--- src/rtl/fifo_arb_pkg.sv ---
// Shared types and helpers for the FIFO write-port arbiter and its round-robin picker.
package fifo_arb_pkg;

    typedef enum logic {
        IDLE  = 1'b0,
        BURST = 1'b1
    } arb_state_e;

    localparam int unsigned DEFAULT_DW = 48;

    // One-hot (up to 8 lanes) to binary index; an all-zero input maps to 0.
    function automatic logic [2:0] onehot_to_idx(input logic [7:0] oh);
        logic [2:0] idx;
        idx = '0;
        for (int i = 0; i < 8; i++) begin
            if (oh[i]) idx = idx | 3'(i);
        end
        return idx;
    endfunction

endpackage

--- src/rtl/fifo_wr_arbiter_if.sv ---
// Requester/FIFO-side bundle of the write-port arbiter; master is the arbiter, slave the surroundings.
interface fifo_wr_arbiter_if
    import fifo_arb_pkg::*;
#(
    parameter int unsigned N  = 4,
    parameter int unsigned DW = DEFAULT_DW
);
    localparam int unsigned IW = $clog2(N);

    logic [N-1:0]    i_req_valid;
    logic [N*DW-1:0] i_req_data;
    logic [N-1:0]    o_req_ready;
    logic            i_fifo_full;
    logic            i_fifo_almst_full;
    logic            o_fifo_wr_en;
    logic [DW-1:0]   o_fifo_data;
    logic [N-1:0]    o_grant;
    logic [IW-1:0]   o_grant_id;

    modport master (
        input  i_req_valid, i_req_data, i_fifo_full, i_fifo_almst_full,
        output o_req_ready, o_fifo_wr_en, o_fifo_data, o_grant, o_grant_id
    );

    modport slave (
        output i_req_valid, i_req_data, i_fifo_full, i_fifo_almst_full,
        input  o_req_ready, o_fifo_wr_en, o_fifo_data, o_grant, o_grant_id
    );

endinterface

--- src/rtl/rr_pick.sv ---
// Combinational round-robin picker: first set request strictly after i_ptr, wrapping around.
module rr_pick
    import fifo_arb_pkg::*;
#(
    parameter int unsigned N = 4,
    localparam int unsigned IW = $clog2(N)
) (
    input  logic [N-1:0]  i_req,
    input  logic [IW-1:0] i_ptr,
    output logic [N-1:0]  o_gnt,
    output logic [IW-1:0] o_gnt_idx
);

    logic          found;
    logic [IW-1:0] pos;

    always_comb begin
        o_gnt = '0;
        found = 1'b0;
        pos   = '0;
        for (int unsigned i = 1; i <= N; i++) begin
            pos = IW'((32'(i_ptr) + i) % N);
            if (!found && i_req[pos]) begin
                found      = 1'b1;
                o_gnt[pos] = 1'b1;
            end
        end
    end

    assign o_gnt_idx = IW'(onehot_to_idx(8'(o_gnt)));

endmodule

--- src/rtl/fifo_wr_arbiter.sv ---
// Round-robin, burst-bounded arbiter sharing one FIFO write port among N requesters.
module fifo_wr_arbiter
    import fifo_arb_pkg::*;
#(
    parameter int unsigned N         = 4,
    parameter int unsigned DW        = DEFAULT_DW,
    parameter int unsigned MAX_BURST = 4
) (
    input  logic              i_clk,
    input  logic              i_rst,
    fifo_wr_arbiter_if.master bus
);

    localparam int unsigned   IW        = $clog2(N);
    localparam int unsigned   CW        = $clog2(MAX_BURST + 1);
    localparam logic [CW-1:0] LAST_BEAT = CW'(MAX_BURST - 1);
    localparam logic [IW-1:0] PTR_RST   = IW'(N - 1);

    arb_state_e    state_q, state_d;
    logic [N-1:0]  grant_q, grant_d;
    logic [IW-1:0] grant_id_q, grant_id_d;
    logic [IW-1:0] ptr_q, ptr_d;
    logic [CW-1:0] cnt_q, cnt_d;
    logic          wr_en_q, wr_en_d;
    logic [DW-1:0] data_q, data_d;

    logic          in_burst;
    logic          stall;
    logic          owner_valid;
    logic          accept;
    logic          release_c;
    logic          any_req;
    logic [DW-1:0] owner_data;
    logic [IW-1:0] pick_ptr;
    logic [N-1:0]  pick_gnt;
    logic [IW-1:0] pick_idx;

    assign in_burst    = (state_q == BURST);
    assign stall       = bus.i_fifo_full | bus.i_fifo_almst_full;
    assign owner_valid = |(bus.i_req_valid & grant_q);
    assign accept      = in_burst & ~stall & owner_valid;
    assign any_req     = |bus.i_req_valid;
    // A vanished owner releases even while stalled; a full burst releases only on its last beat.
    assign release_c   = in_burst & (~owner_valid | (accept & (cnt_q == LAST_BEAT)));
    assign pick_ptr    = in_burst ? grant_id_q : ptr_q;

    always_comb begin
        owner_data = '0;
        for (int unsigned k = 0; k < N; k++) begin
            if (grant_q[k]) owner_data = owner_data | bus.i_req_data[k*DW +: DW];
        end
    end

    rr_pick #(.N(N)) u_pick (
        .i_req     (bus.i_req_valid),
        .i_ptr     (pick_ptr),
        .o_gnt     (pick_gnt),
        .o_gnt_idx (pick_idx)
    );

    always_comb begin
        state_d    = state_q;
        grant_d    = grant_q;
        grant_id_d = grant_id_q;
        ptr_d      = ptr_q;
        cnt_d      = cnt_q;
        wr_en_d    = accept;
        data_d     = accept ? owner_data : data_q;
        unique case (state_q)
            IDLE: begin
                if (any_req) begin
                    state_d    = BURST;
                    grant_d    = pick_gnt;
                    grant_id_d = pick_idx;
                    cnt_d      = '0;
                end
            end
            BURST: begin
                if (accept) cnt_d = cnt_q + CW'(1);
                if (release_c) begin
                    ptr_d = grant_id_q;
                    cnt_d = '0;
                    if (any_req) begin
                        grant_d    = pick_gnt;
                        grant_id_d = pick_idx;
                    end else begin
                        state_d    = IDLE;
                        grant_d    = '0;
                        grant_id_d = '0;
                    end
                end
            end
            default: state_d = IDLE;
        endcase
    end

    always_ff @(posedge i_clk or posedge i_rst) begin
        if (i_rst) begin
            state_q    <= IDLE;
            grant_q    <= '0;
            grant_id_q <= '0;
            ptr_q      <= PTR_RST;
            cnt_q      <= '0;
            wr_en_q    <= 1'b0;
            data_q     <= '0;
        end else begin
            state_q    <= state_d;
            grant_q    <= grant_d;
            grant_id_q <= grant_id_d;
            ptr_q      <= ptr_d;
            cnt_q      <= cnt_d;
            wr_en_q    <= wr_en_d;
            data_q     <= data_d;
        end
    end

    assign bus.o_req_ready  = grant_q & {N{in_burst & ~stall}};
    assign bus.o_fifo_wr_en = wr_en_q;
    assign bus.o_fifo_data  = data_q;
    assign bus.o_grant      = grant_q;
    assign bus.o_grant_id   = grant_id_q;

endmodule

--- src/flat_wrapper.sv ---
// flat-port wrapper written by rule: the top's interface ports become plain ports
module fifo_wr_arbiter_flat import fifo_arb_pkg::*;
#(
    parameter int unsigned N         = 4,
    parameter int unsigned DW        = DEFAULT_DW,
    parameter int unsigned MAX_BURST = 4
)
  (i_clk, i_rst, bus_i_req_valid, bus_i_req_data, bus_i_fifo_full, bus_i_fifo_almst_full, bus_o_req_ready, bus_o_fifo_wr_en, bus_o_fifo_data, bus_o_grant, bus_o_grant_id);
  fifo_wr_arbiter_if #(.N(N), .DW(DW)) bus_i ();
  input  logic i_clk;
  input  logic i_rst;
  input wire logic [$bits(bus_i.i_req_valid)-1:0] bus_i_req_valid;
  input wire logic [$bits(bus_i.i_req_data)-1:0] bus_i_req_data;
  input wire logic [$bits(bus_i.i_fifo_full)-1:0] bus_i_fifo_full;
  input wire logic [$bits(bus_i.i_fifo_almst_full)-1:0] bus_i_fifo_almst_full;
  output wire logic [$bits(bus_i.o_req_ready)-1:0] bus_o_req_ready;
  output wire logic [$bits(bus_i.o_fifo_wr_en)-1:0] bus_o_fifo_wr_en;
  output wire logic [$bits(bus_i.o_fifo_data)-1:0] bus_o_fifo_data;
  output wire logic [$bits(bus_i.o_grant)-1:0] bus_o_grant;
  output wire logic [$bits(bus_i.o_grant_id)-1:0] bus_o_grant_id;
  assign bus_i.i_req_valid = bus_i_req_valid;
  assign bus_i.i_req_data = bus_i_req_data;
  assign bus_i.i_fifo_full = bus_i_fifo_full;
  assign bus_i.i_fifo_almst_full = bus_i_fifo_almst_full;
  assign bus_o_req_ready = bus_i.o_req_ready;
  assign bus_o_fifo_wr_en = bus_i.o_fifo_wr_en;
  assign bus_o_fifo_data = bus_i.o_fifo_data;
  assign bus_o_grant = bus_i.o_grant;
  assign bus_o_grant_id = bus_i.o_grant_id;
  fifo_wr_arbiter #(.N(N), .DW(DW), .MAX_BURST(MAX_BURST)) u_core (.i_clk(i_clk), .i_rst(i_rst), .bus(bus_i));
endmodule
--- config.mk ---
export PLATFORM = ihp-sg13g2
export DESIGN_NAME = fifo_wr_arbiter_flat
export DESIGN_NICKNAME = d
export VERILOG_FILES = /design/src/rtl/fifo_arb_pkg.sv /design/src/rtl/fifo_wr_arbiter_if.sv /design/src/rtl/rr_pick.sv /design/src/rtl/fifo_wr_arbiter.sv /design/src/flat_wrapper.sv
export SDC_FILE = /design/constraint.sdc
export NUM_CORES = 1
export LEC_CHECK = 0
export BUFFER_PORTS_ARGS = -buffer_cell sg13g2_buf_2
export CAP_MARGIN = 20
export CORE_ASPECT_RATIO = 0.8
export CORE_MARGIN = 20
export CORE_UTILIZATION = 35
export CTS_CLUSTER_SIZE = 4
export DETAILED_ROUTE_END_ITERATION = 8
export PLACE_DENSITY = 0.68
export SLEW_MARGIN = 15
export SYNTH_ARGS = -nofsm -noshare
export SYNTH_HDL_FRONTEND = slang
export SYNTH_SLANG_ARGS = --single-unit
--- constraint.sdc ---
create_clock -name i_clk -period 4.5 [get_ports i_clk]
set_input_delay 0.675 -clock i_clk [delete_from_list [all_inputs] [get_ports i_clk]]
set_output_delay 0.675 -clock i_clk [all_outputs]
set_load 0.02 [all_outputs]
* Word level (Yosys, flattened, before mapping)
Cells that the tools add are included.
** Storage, ports and cells
- Bits of input ports :: 200
- Logic and storage cells :: 102
- Register bits :: 61
- Output and inout bits :: 59
** Cells by class
- Magnitude comparators :: 8
- Reduce and logical (&&, ||, !) cells :: 15
- Multiplexer cells :: 46
- Equality and inequality tests :: 4
- Bitwise logic cells :: 17
- $add $sub $neg :: 5
** Operators by type and width (number)
- 2-to-1 mux 48 bit :: 4
- OR 48 bit :: 3
- 2-to-1 mux 4 bit :: 7
- 2-to-1 mux 1 bit :: 14
- less-than comparator 2 x 3 -> 1 bit, second input constant :: 4
- 2-to-1 mux 2 bit :: 6
- OR 4 bit :: 3
- 2-to-1 mux 3 bit :: 3
- bitwise AND 4 bit :: 2
- binary-select mux 1 bit (select 2 bit) :: 4
- demux 1 bit (select 2 bit) :: 4
- >= comparator 2 x 1 -> 1 bit, second input constant :: 4
- case mux 4 bit (2 select lines) :: 1
- OR reduction 4 bit :: 2
- logical AND 1 bit :: 7
- case mux 3 bit (2 select lines) :: 1
- AND reduction 2 bit :: 3
- adder 2 x 1 -> 2 bit, second input constant :: 2
- adder 2 bit, second input constant :: 2
- bitwise AND 1 bit :: 4
- case mux 2 bit (2 select lines) :: 1
- adder 3 x 1 -> 3 bit, second input constant :: 1
- == test 3 x 2 -> 1 bit, second input constant :: 1
- logical NOT 1 bit :: 3
- other kinds (6) :: 9

* Depth between registers and ports, before layout
Gate-level depths: netlist of run 1.
- Depth in word-level cells :: 20
- Depth in mapped cells :: 8
- Mapped depth without buffers :: 6

* Hierarchy
A second synthesis of run 1 with hierarchy kept.
** Second synthesis, totals
- Cells, all modules :: 378
- Area total of the unflattened synthesis :: 6413.8 um2
** By module, submodules not included
- fifo_wr_arbiter :: times used 1, area an instance 6112.6 um2, sequential area each 2988.3 um2, cells each 347
- rr_pick :: times used 1, area an instance 301.2 um2, sequential area each 0.0 um2, cells each 31

* Least setup slack after synthesis of run 1
No wires, ideal clock.
- Path kind :: input-to-output
- Start :: input port bus_i_fifo_full
- End :: output port bus_o_req_ready[0]
- Arrival time :: 1.082 ns
- Setup slack :: 2.743 ns
- Path buffers :: 0
- Stages :: 3
- Required time :: 3.825 ns
- Cells stage by stage :: nand2b_1 nor2_1 and2_1
** Between the ends
- Cells in the longest elaborated chain, start to end :: 4
** Ends and longest elaborated chain
- start, declared :: RTL line flat_wrapper.sv:14 : input wire logic [$bits(bus_i.i_fifo_full)-1:0] bus_i_fifo_full;
- OR 1 bit :: RTL line fifo_wr_arbiter.sv:39 : assign stall = bus.i_fifo_full | bus.i_fifo_almst_full;
- NOT 1 bit :: RTL line fifo_wr_arbiter.sv:117 : assign bus.o_req_ready = grant_q & {N{in_burst & ~stall}};
- bitwise AND 1 bit :: RTL line fifo_wr_arbiter.sv:117
- bitwise AND 4 bit :: RTL line fifo_wr_arbiter.sv:117
- end, declared :: RTL line flat_wrapper.sv:16 : output wire logic [$bits(bus_i.o_req_ready)-1:0] bus_o_req_ready;
No other way between the ends.

* Final worst setup path of run 1
- Start :: input port bus_i_fifo_full
- End :: output port bus_o_req_ready[1]
Same word-level chain as after synthesis.

==> run metrics, run 1 <==
status finished, violations left; violated checks max-fanout violations; post-synth top area cell dfrbpq_1; GRT Residual Overflow 0; vias in the first global route between 4,000 and 5,000; largest net degree at the start of global routing 17; GR Util All Layers around a tenth; Worst slew margin between 90% and 100%; multiplexer area fraction after synthesis 0.649%; top-area cell type share of the netlist area 48.6%; cts hold-fix bufs 0; Iteration-0 DRC Markers between 200 and 250; Reg2Reg Depth 10; register bit count reported by yosys between 60 and 70; Pleak around 540 nW; TritonCTS Buffers 17; max-fanout violation count 1; most frequent cell after synthesis a22oi_1; share of post-route cells with drive strength above 1 around 42%; period utilization between 40% and 50%; critical path endpoint category primary output; top cells by count, synth a22oi_1 (100), dfrbpq_1 (61), a21oi_1 (54), a21o_1 (51), buf_1 (20); Die Y ~160 µm; CTS clk-pin slew, worst paths 0.03 ns; startpoint types input port; Initial Util approximately 37%; post-synthesis cell type count 25; Max-Cap Viols 0; Tmin final roughly 1.9 ns; wire per inst around 32 µm; Setup Crit Path Kind in -> out; via/cell ratio around 6.1; CTS Sinks between 60 and 70; P&R area growth vs syn 51.4%; Synth Warn # 1; PnR Total Power between 2 and 3 mW; WP data arrival roughly 1.3 ns; Detail Route Antenna Nets 0; die area roughly 30,000 µm²; Seq/Total Area, Yosys around 50%; CTS tree done; post-route setup TNS 0 ns; DP Wirelength 18.2 mm; Metal4 Resource Use GR 0%; Final #Nets 864; complex-gate fraction of the synthesized area between 30% and 40%; clock skew between 0.006 and 0.007 ns; xor/xnor share of the synthesized area 0%; synthesized instance count about 370; cell area after synthesis between 6000 and 7000 µm²; first-pass GRT wire length 32.0 mm; syn_nets approximately 570; Final Hold Viols 0; DRC errors left 0; RSZ-0062 raised after global routing false; Well Taps 0; CP max FO 5; Vias between 4,000 and 5,000; worst hold-check path type reg -> reg; post-cts sizing count 0; post-synthesis simple-gate area fraction about 5.7%; Metal3 usage 18.1%; Final setup viols 0; H-tree depth 4; initial antenna violation count 0; PortBufs roughly 260; 1st-pass router iterations 4; GRT Metal2 Usage between 20% and 30%; largest family of logic cells by synthesized area compound AO/OA/AOI/OAI gates; Root Buffer buf_8; ANT cells 0; Row Count 30; post-CTS setup repair buffer count 0; Avg Inst Size Synth between 15 and 20 µm²; most used routing layer Metal2; Slew @ Worst Pin about 0.24 ns; hold depth 2; Synth area leaders dfrbpq_1 (49%), a22oi_1 (18%), a21o_1 (11%); worst skew pair latency slightly below 0.3 ns; core area between 15,000 and 20,000 µm²; Top FF cell, synth dfrbpq_1; drt total wl 21.5 mm; GP Congestion around 0.68; Die W roughly 190 µm; Max Clk Rate about 510 MHz; Data required, critical path roughly 3.8 ns; power density over cell area 287 nW/µm²; IO Pins around 260; fin. max-slew vios 0; clock buffer depth 2; maximum VDD drop 0.00329 V
==> worst paths after layout <==
check	endpoint	slack [ns]	from
min	u_core.cnt_q[2]$_DFFE_PP0P_	0.28	u_core.cnt_q[2]$_DFFE_PP0P_
max in group asynchronous	u_core.bus.o_fifo_data[9]$_DFFE_PP0P_	2.98	i_rst
max	bus_o_req_ready[1]	2.55	bus_i_fifo_full
min in group asynchronous	u_core.bus.o_fifo_data[23]$_DFFE_PP0P_	0.75	i_rst
min reg2reg	u_core.cnt_q[2]$_DFFE_PP0P_	0.28	u_core.cnt_q[2]$_DFFE_PP0P_
max reg2reg	u_core.bus.o_fifo_data[45]$_DFFE_PP0P_	2.87	u_core.in_burst$_DFF_PP0_
==> critical path, stage by stage <==
cell and delay, ns:
buf_2 0.06, nand2b_1 0.10, nor2_1 0.19, and2_1 0.14
buf_2 0.10
==> per-layer routing <==
layer   vias up  part of all wire, %  wire, µm
Metal4        2                  2.0       433
Metal2     1946                   44      9420
Metal5        -                0.023         5
Metal1     2046                    -         -
Metal3       87                   54     11700
==> per-stage QoR <==
step	worst slack [ns]	instance area [µm²]	util [%]	cells	hold WS [ns]
final	2.55	9310	55.6	665	0.279
after global routing	2.50	9310	55.6	665	0.296
after detailed placement	2.34	8550	51.0	645	0.270
after floorplan	2.55	6150	-	365	0.256
after global placement	2.44	8550	51.0	645	0.276
after CTS	2.56	9310	55.6	665	0.281
==> flip-flops by register name, indices dropped and copies added (netlist names) <==
register	cells
u_core.bus.o_fifo_data	48
u_core.bus.o_fifo_wr_en	1
u_core.bus.o_grant	4
u_core.bus.o_grant_id	2
u_core.cnt_q	3
u_core.in_burst	1
u_core.ptr_q	2
==> power breakdown <==
part | switching, mW | internal, mW
sequential | 0.0761 | 1.03
clock | 0.195 | 0.533
combinational | 0.489 | 0.354
==> cells by family (layout without fill, tap and decap cells) <==
logic type / Yosys count / in the layout
flops: 61 / 61
simple gates: 38 / 38
buf+inv: 47 / 347
compound gates: 217 / 217
mux: 2 / 2
==> cell usage in the layout, fill, tap and decap left out, drive strengths merged <==
cell / count
and3: 1
o21ai: 10
nand3b: 2
or2: 2
a221oi: 2
buf: 334
a21oi: 54
nor2b: 2
nor4: 1
nand3: 2
dfrbpq: 61
and2: 7
inv: 13
nand2: 8
a21o: 51
nor2: 7
nand2b: 6
mux2: 2
a22oi: 100
==> cell type report <==
cell class	instances	area [µm²]
clock buffers	17	749
clock inverters	3	16.3
fillers	937	7450
inverters	10	54.4
multi-input cells	257	2740
flip-flops and latches	61	2990
repair buffers	317	2770
(Power assumes the default switching activity.)
==> inputs of run 2 (changes only) <==
Clock period 4.5 ns to 2 ns, I/O delays scaled along.
==> run 2 against run 1 <==
Compared with the run above:
- largest cell class unchanged
- die area is the same
- combinational power is 120% higher
- setup slack lost 2.0 ns
- largest power group unchanged
- critical path type is now reg -> reg
- routed wire length decreased by 0.98%
- the flow still finishes with violations (max-fanout violations)
- first-iteration DRC count shrank 21%
==> run metrics, run 2 (same netlist as run 1, synthesis figures left out) <==
power density over cell area around 640 nW/µm²; Reg-to-Reg Start u_core.bus.o_grant[1]$_DFFE_PP0P_; Die Y 159 µm; RSZ-0062 raised after global routing false; Pleak around 540 nW; wire length on Metal3 about 11 mm; Detail Route Antenna Nets 0; Vias approximately 4,100; clock skew about 0.0053 ns; Finished Layout Cells between 600 and 700; drt total wl 21.3 mm; Worst slew margin between 80% and 90%; post-CTS setup repair buffer count 0; Max Clk Rate ~710 MHz; period utilization 70.9%; fin. max-slew vios 0; H-tree depth 4; WP data arrival around 1.6 ns; Row Count 30; WL Metal2 roughly 9.3 mm; DRC errors left 0; ANT cells 0; wire per inst between 30 and 40 µm; P&R area growth vs syn 51.7%; CP max FO 7; fillcell total approximately 900; IO Pins about 260; Root Buffer buf_8; die area between 20,000 and 30,000 µm²; Initial Util a little under two fifths; CTS tree done; CTS clk-pin slew, worst paths around 0.03 ns; max-fanout violation count 1; leading cell type in the layout, fill and taps excluded buf_2; Crit Reg-Reg Endpoint u_core.bus.o_fifo_data[8]$_DFFE_PP0P_; status finished, violations left; wire length on Metal4 about 760 µm; Tmin final between 1 and 1.5 ns; Max-Cap Viols 0; Well Taps 0; Placed Instances roughly 650; Die W about 190 µm; FF-to-FF setup slack 0.58 ns; PortBufs 258; CTS Sinks 61; startpoint types flip-flop; Final Cell Area roughly 9300 µm²; Data required, critical path 2.17 ns; critical path endpoint category flip-flop; Final setup viols 0; Final #Nets approximately 870; worst skew pair latency approximately 0.29 ns; GRT Residual Overflow 0; post-cts sizing count 0; share of post-route cells with drive strength above 1 around 43%; cts hold-fix bufs 0; max FFs per register 48; 1st-pass router iterations 5; vias in the first global route 4,302; Reg2Reg Depth 7; Slew @ Worst Pin 0.257 ns; Post-DP Area 8570 µm²; Iteration-0 DRC Markers 196; Setup Crit Path Kind reg -> reg; core area 16,800 µm²; via/cell ratio between 6 and 7; DP Wirelength approximately 18 mm; post-route setup TNS 0 ns; worst hold-check path type reg -> reg; initial antenna violation count 0; GP Congestion ~0.68; most frequent cells in the layout buf_2 (261), a22oi_1 (100), dfrbpq_1 (61), buf_1 (58), a21oi_1 (54); GR Util All Layers under 10%; crit path capture u_core.bus.o_fifo_data[8]$_DFFE_PP0P_; Final Hold Viols 0; critical path startpoint u_core.bus.o_grant[1]$_DFFE_PP0P_; TritonCTS Buffers 17; violated checks max-fanout violations; maximum VDD drop slightly below 0.008 V; first-pass GRT wire length approximately 31 mm; largest net degree at the start of global routing 17; clock buffer depth 2
-- run 2: routing by layer --
layer / global-route usage [%] / part of all wire (%) / vias to the layer above
Metal4: 0.341 / 3.6 / 0
Metal2: 20.2 / 44 / 1893
Metal1: - / - / 2051
Metal5: 0 / 0 / -
Metal3: 17.4 / 53 / 114
-- run 2: worst min-delay path by stage --
stage | startpoint | end | slack, ns | depth (start not counted)
CTS | bus_i_req_valid[2] | u_core.in_burst$_DFF_PP0_ | 0.27 | 3
global route | bus_i_req_valid[3] | u_core.bus.o_grant[3]$_DFFE_PP0P_ | 0.28 | 3
floorplan | u_core.cnt_q[2]$_DFFE_PP0P_ | u_core.cnt_q[2]$_DFFE_PP0P_ | 0.26 | 2
detailed placement | u_core.cnt_q[2]$_DFFE_PP0P_ | u_core.cnt_q[2]$_DFFE_PP0P_ | 0.27 | 2
global placement | u_core.cnt_q[2]$_DFFE_PP0P_ | u_core.cnt_q[2]$_DFFE_PP0P_ | 0.28 | 2
finish | u_core.cnt_q[2]$_DFFE_PP0P_ | u_core.cnt_q[2]$_DFFE_PP0P_ | 0.28 | 2
-- run 2: area by class of cell --
cell class | count | area, µm² | area share (%)
clock buffer | 17 | 749 | 8.03
sequential | 61 | 2990 | 32.0
multi-input combinational | 257 | 2740 | 29.3
clock inverter | 3 | 16.3 | 0.175
timing repair buffer | 319 | 2790 | 29.9
inverter | 10 | 54.4 | 0.583
-- run 2: worst max-delay path, stage by stage, from the launching register on --
cell and delay, ns:
dfrbpq_1 0.25, buf_1 0.19, buf_1 0.19, buf_1 0.17, buf_1 0.18, a22oi_1 0.11, a21oi_1 0.12, a21o_1 0.09
-- run 2: metrics by stage --
step	hold WS, ns	utilization, %	power [mW]	setup WS, ns
4_1_cts	0.271	55.7	6.04	0.569
3_3_place_gp	0.280	51.1	4.36	0.578
3_5_place_dp	0.272	51.1	4.38	0.482
2_1_floorplan	0.256	-	3.60	0.422
6_report	0.276	55.7	6.01	0.582
5_1_grt	0.282	55.7	6.29	0.441
-- run 2: report_power, final --
group	switching, mW	internal (mW)
Clock	0.438	1.20
Combinational	1.09	0.798
Sequential	0.171	2.31
Total	1.70	4.31
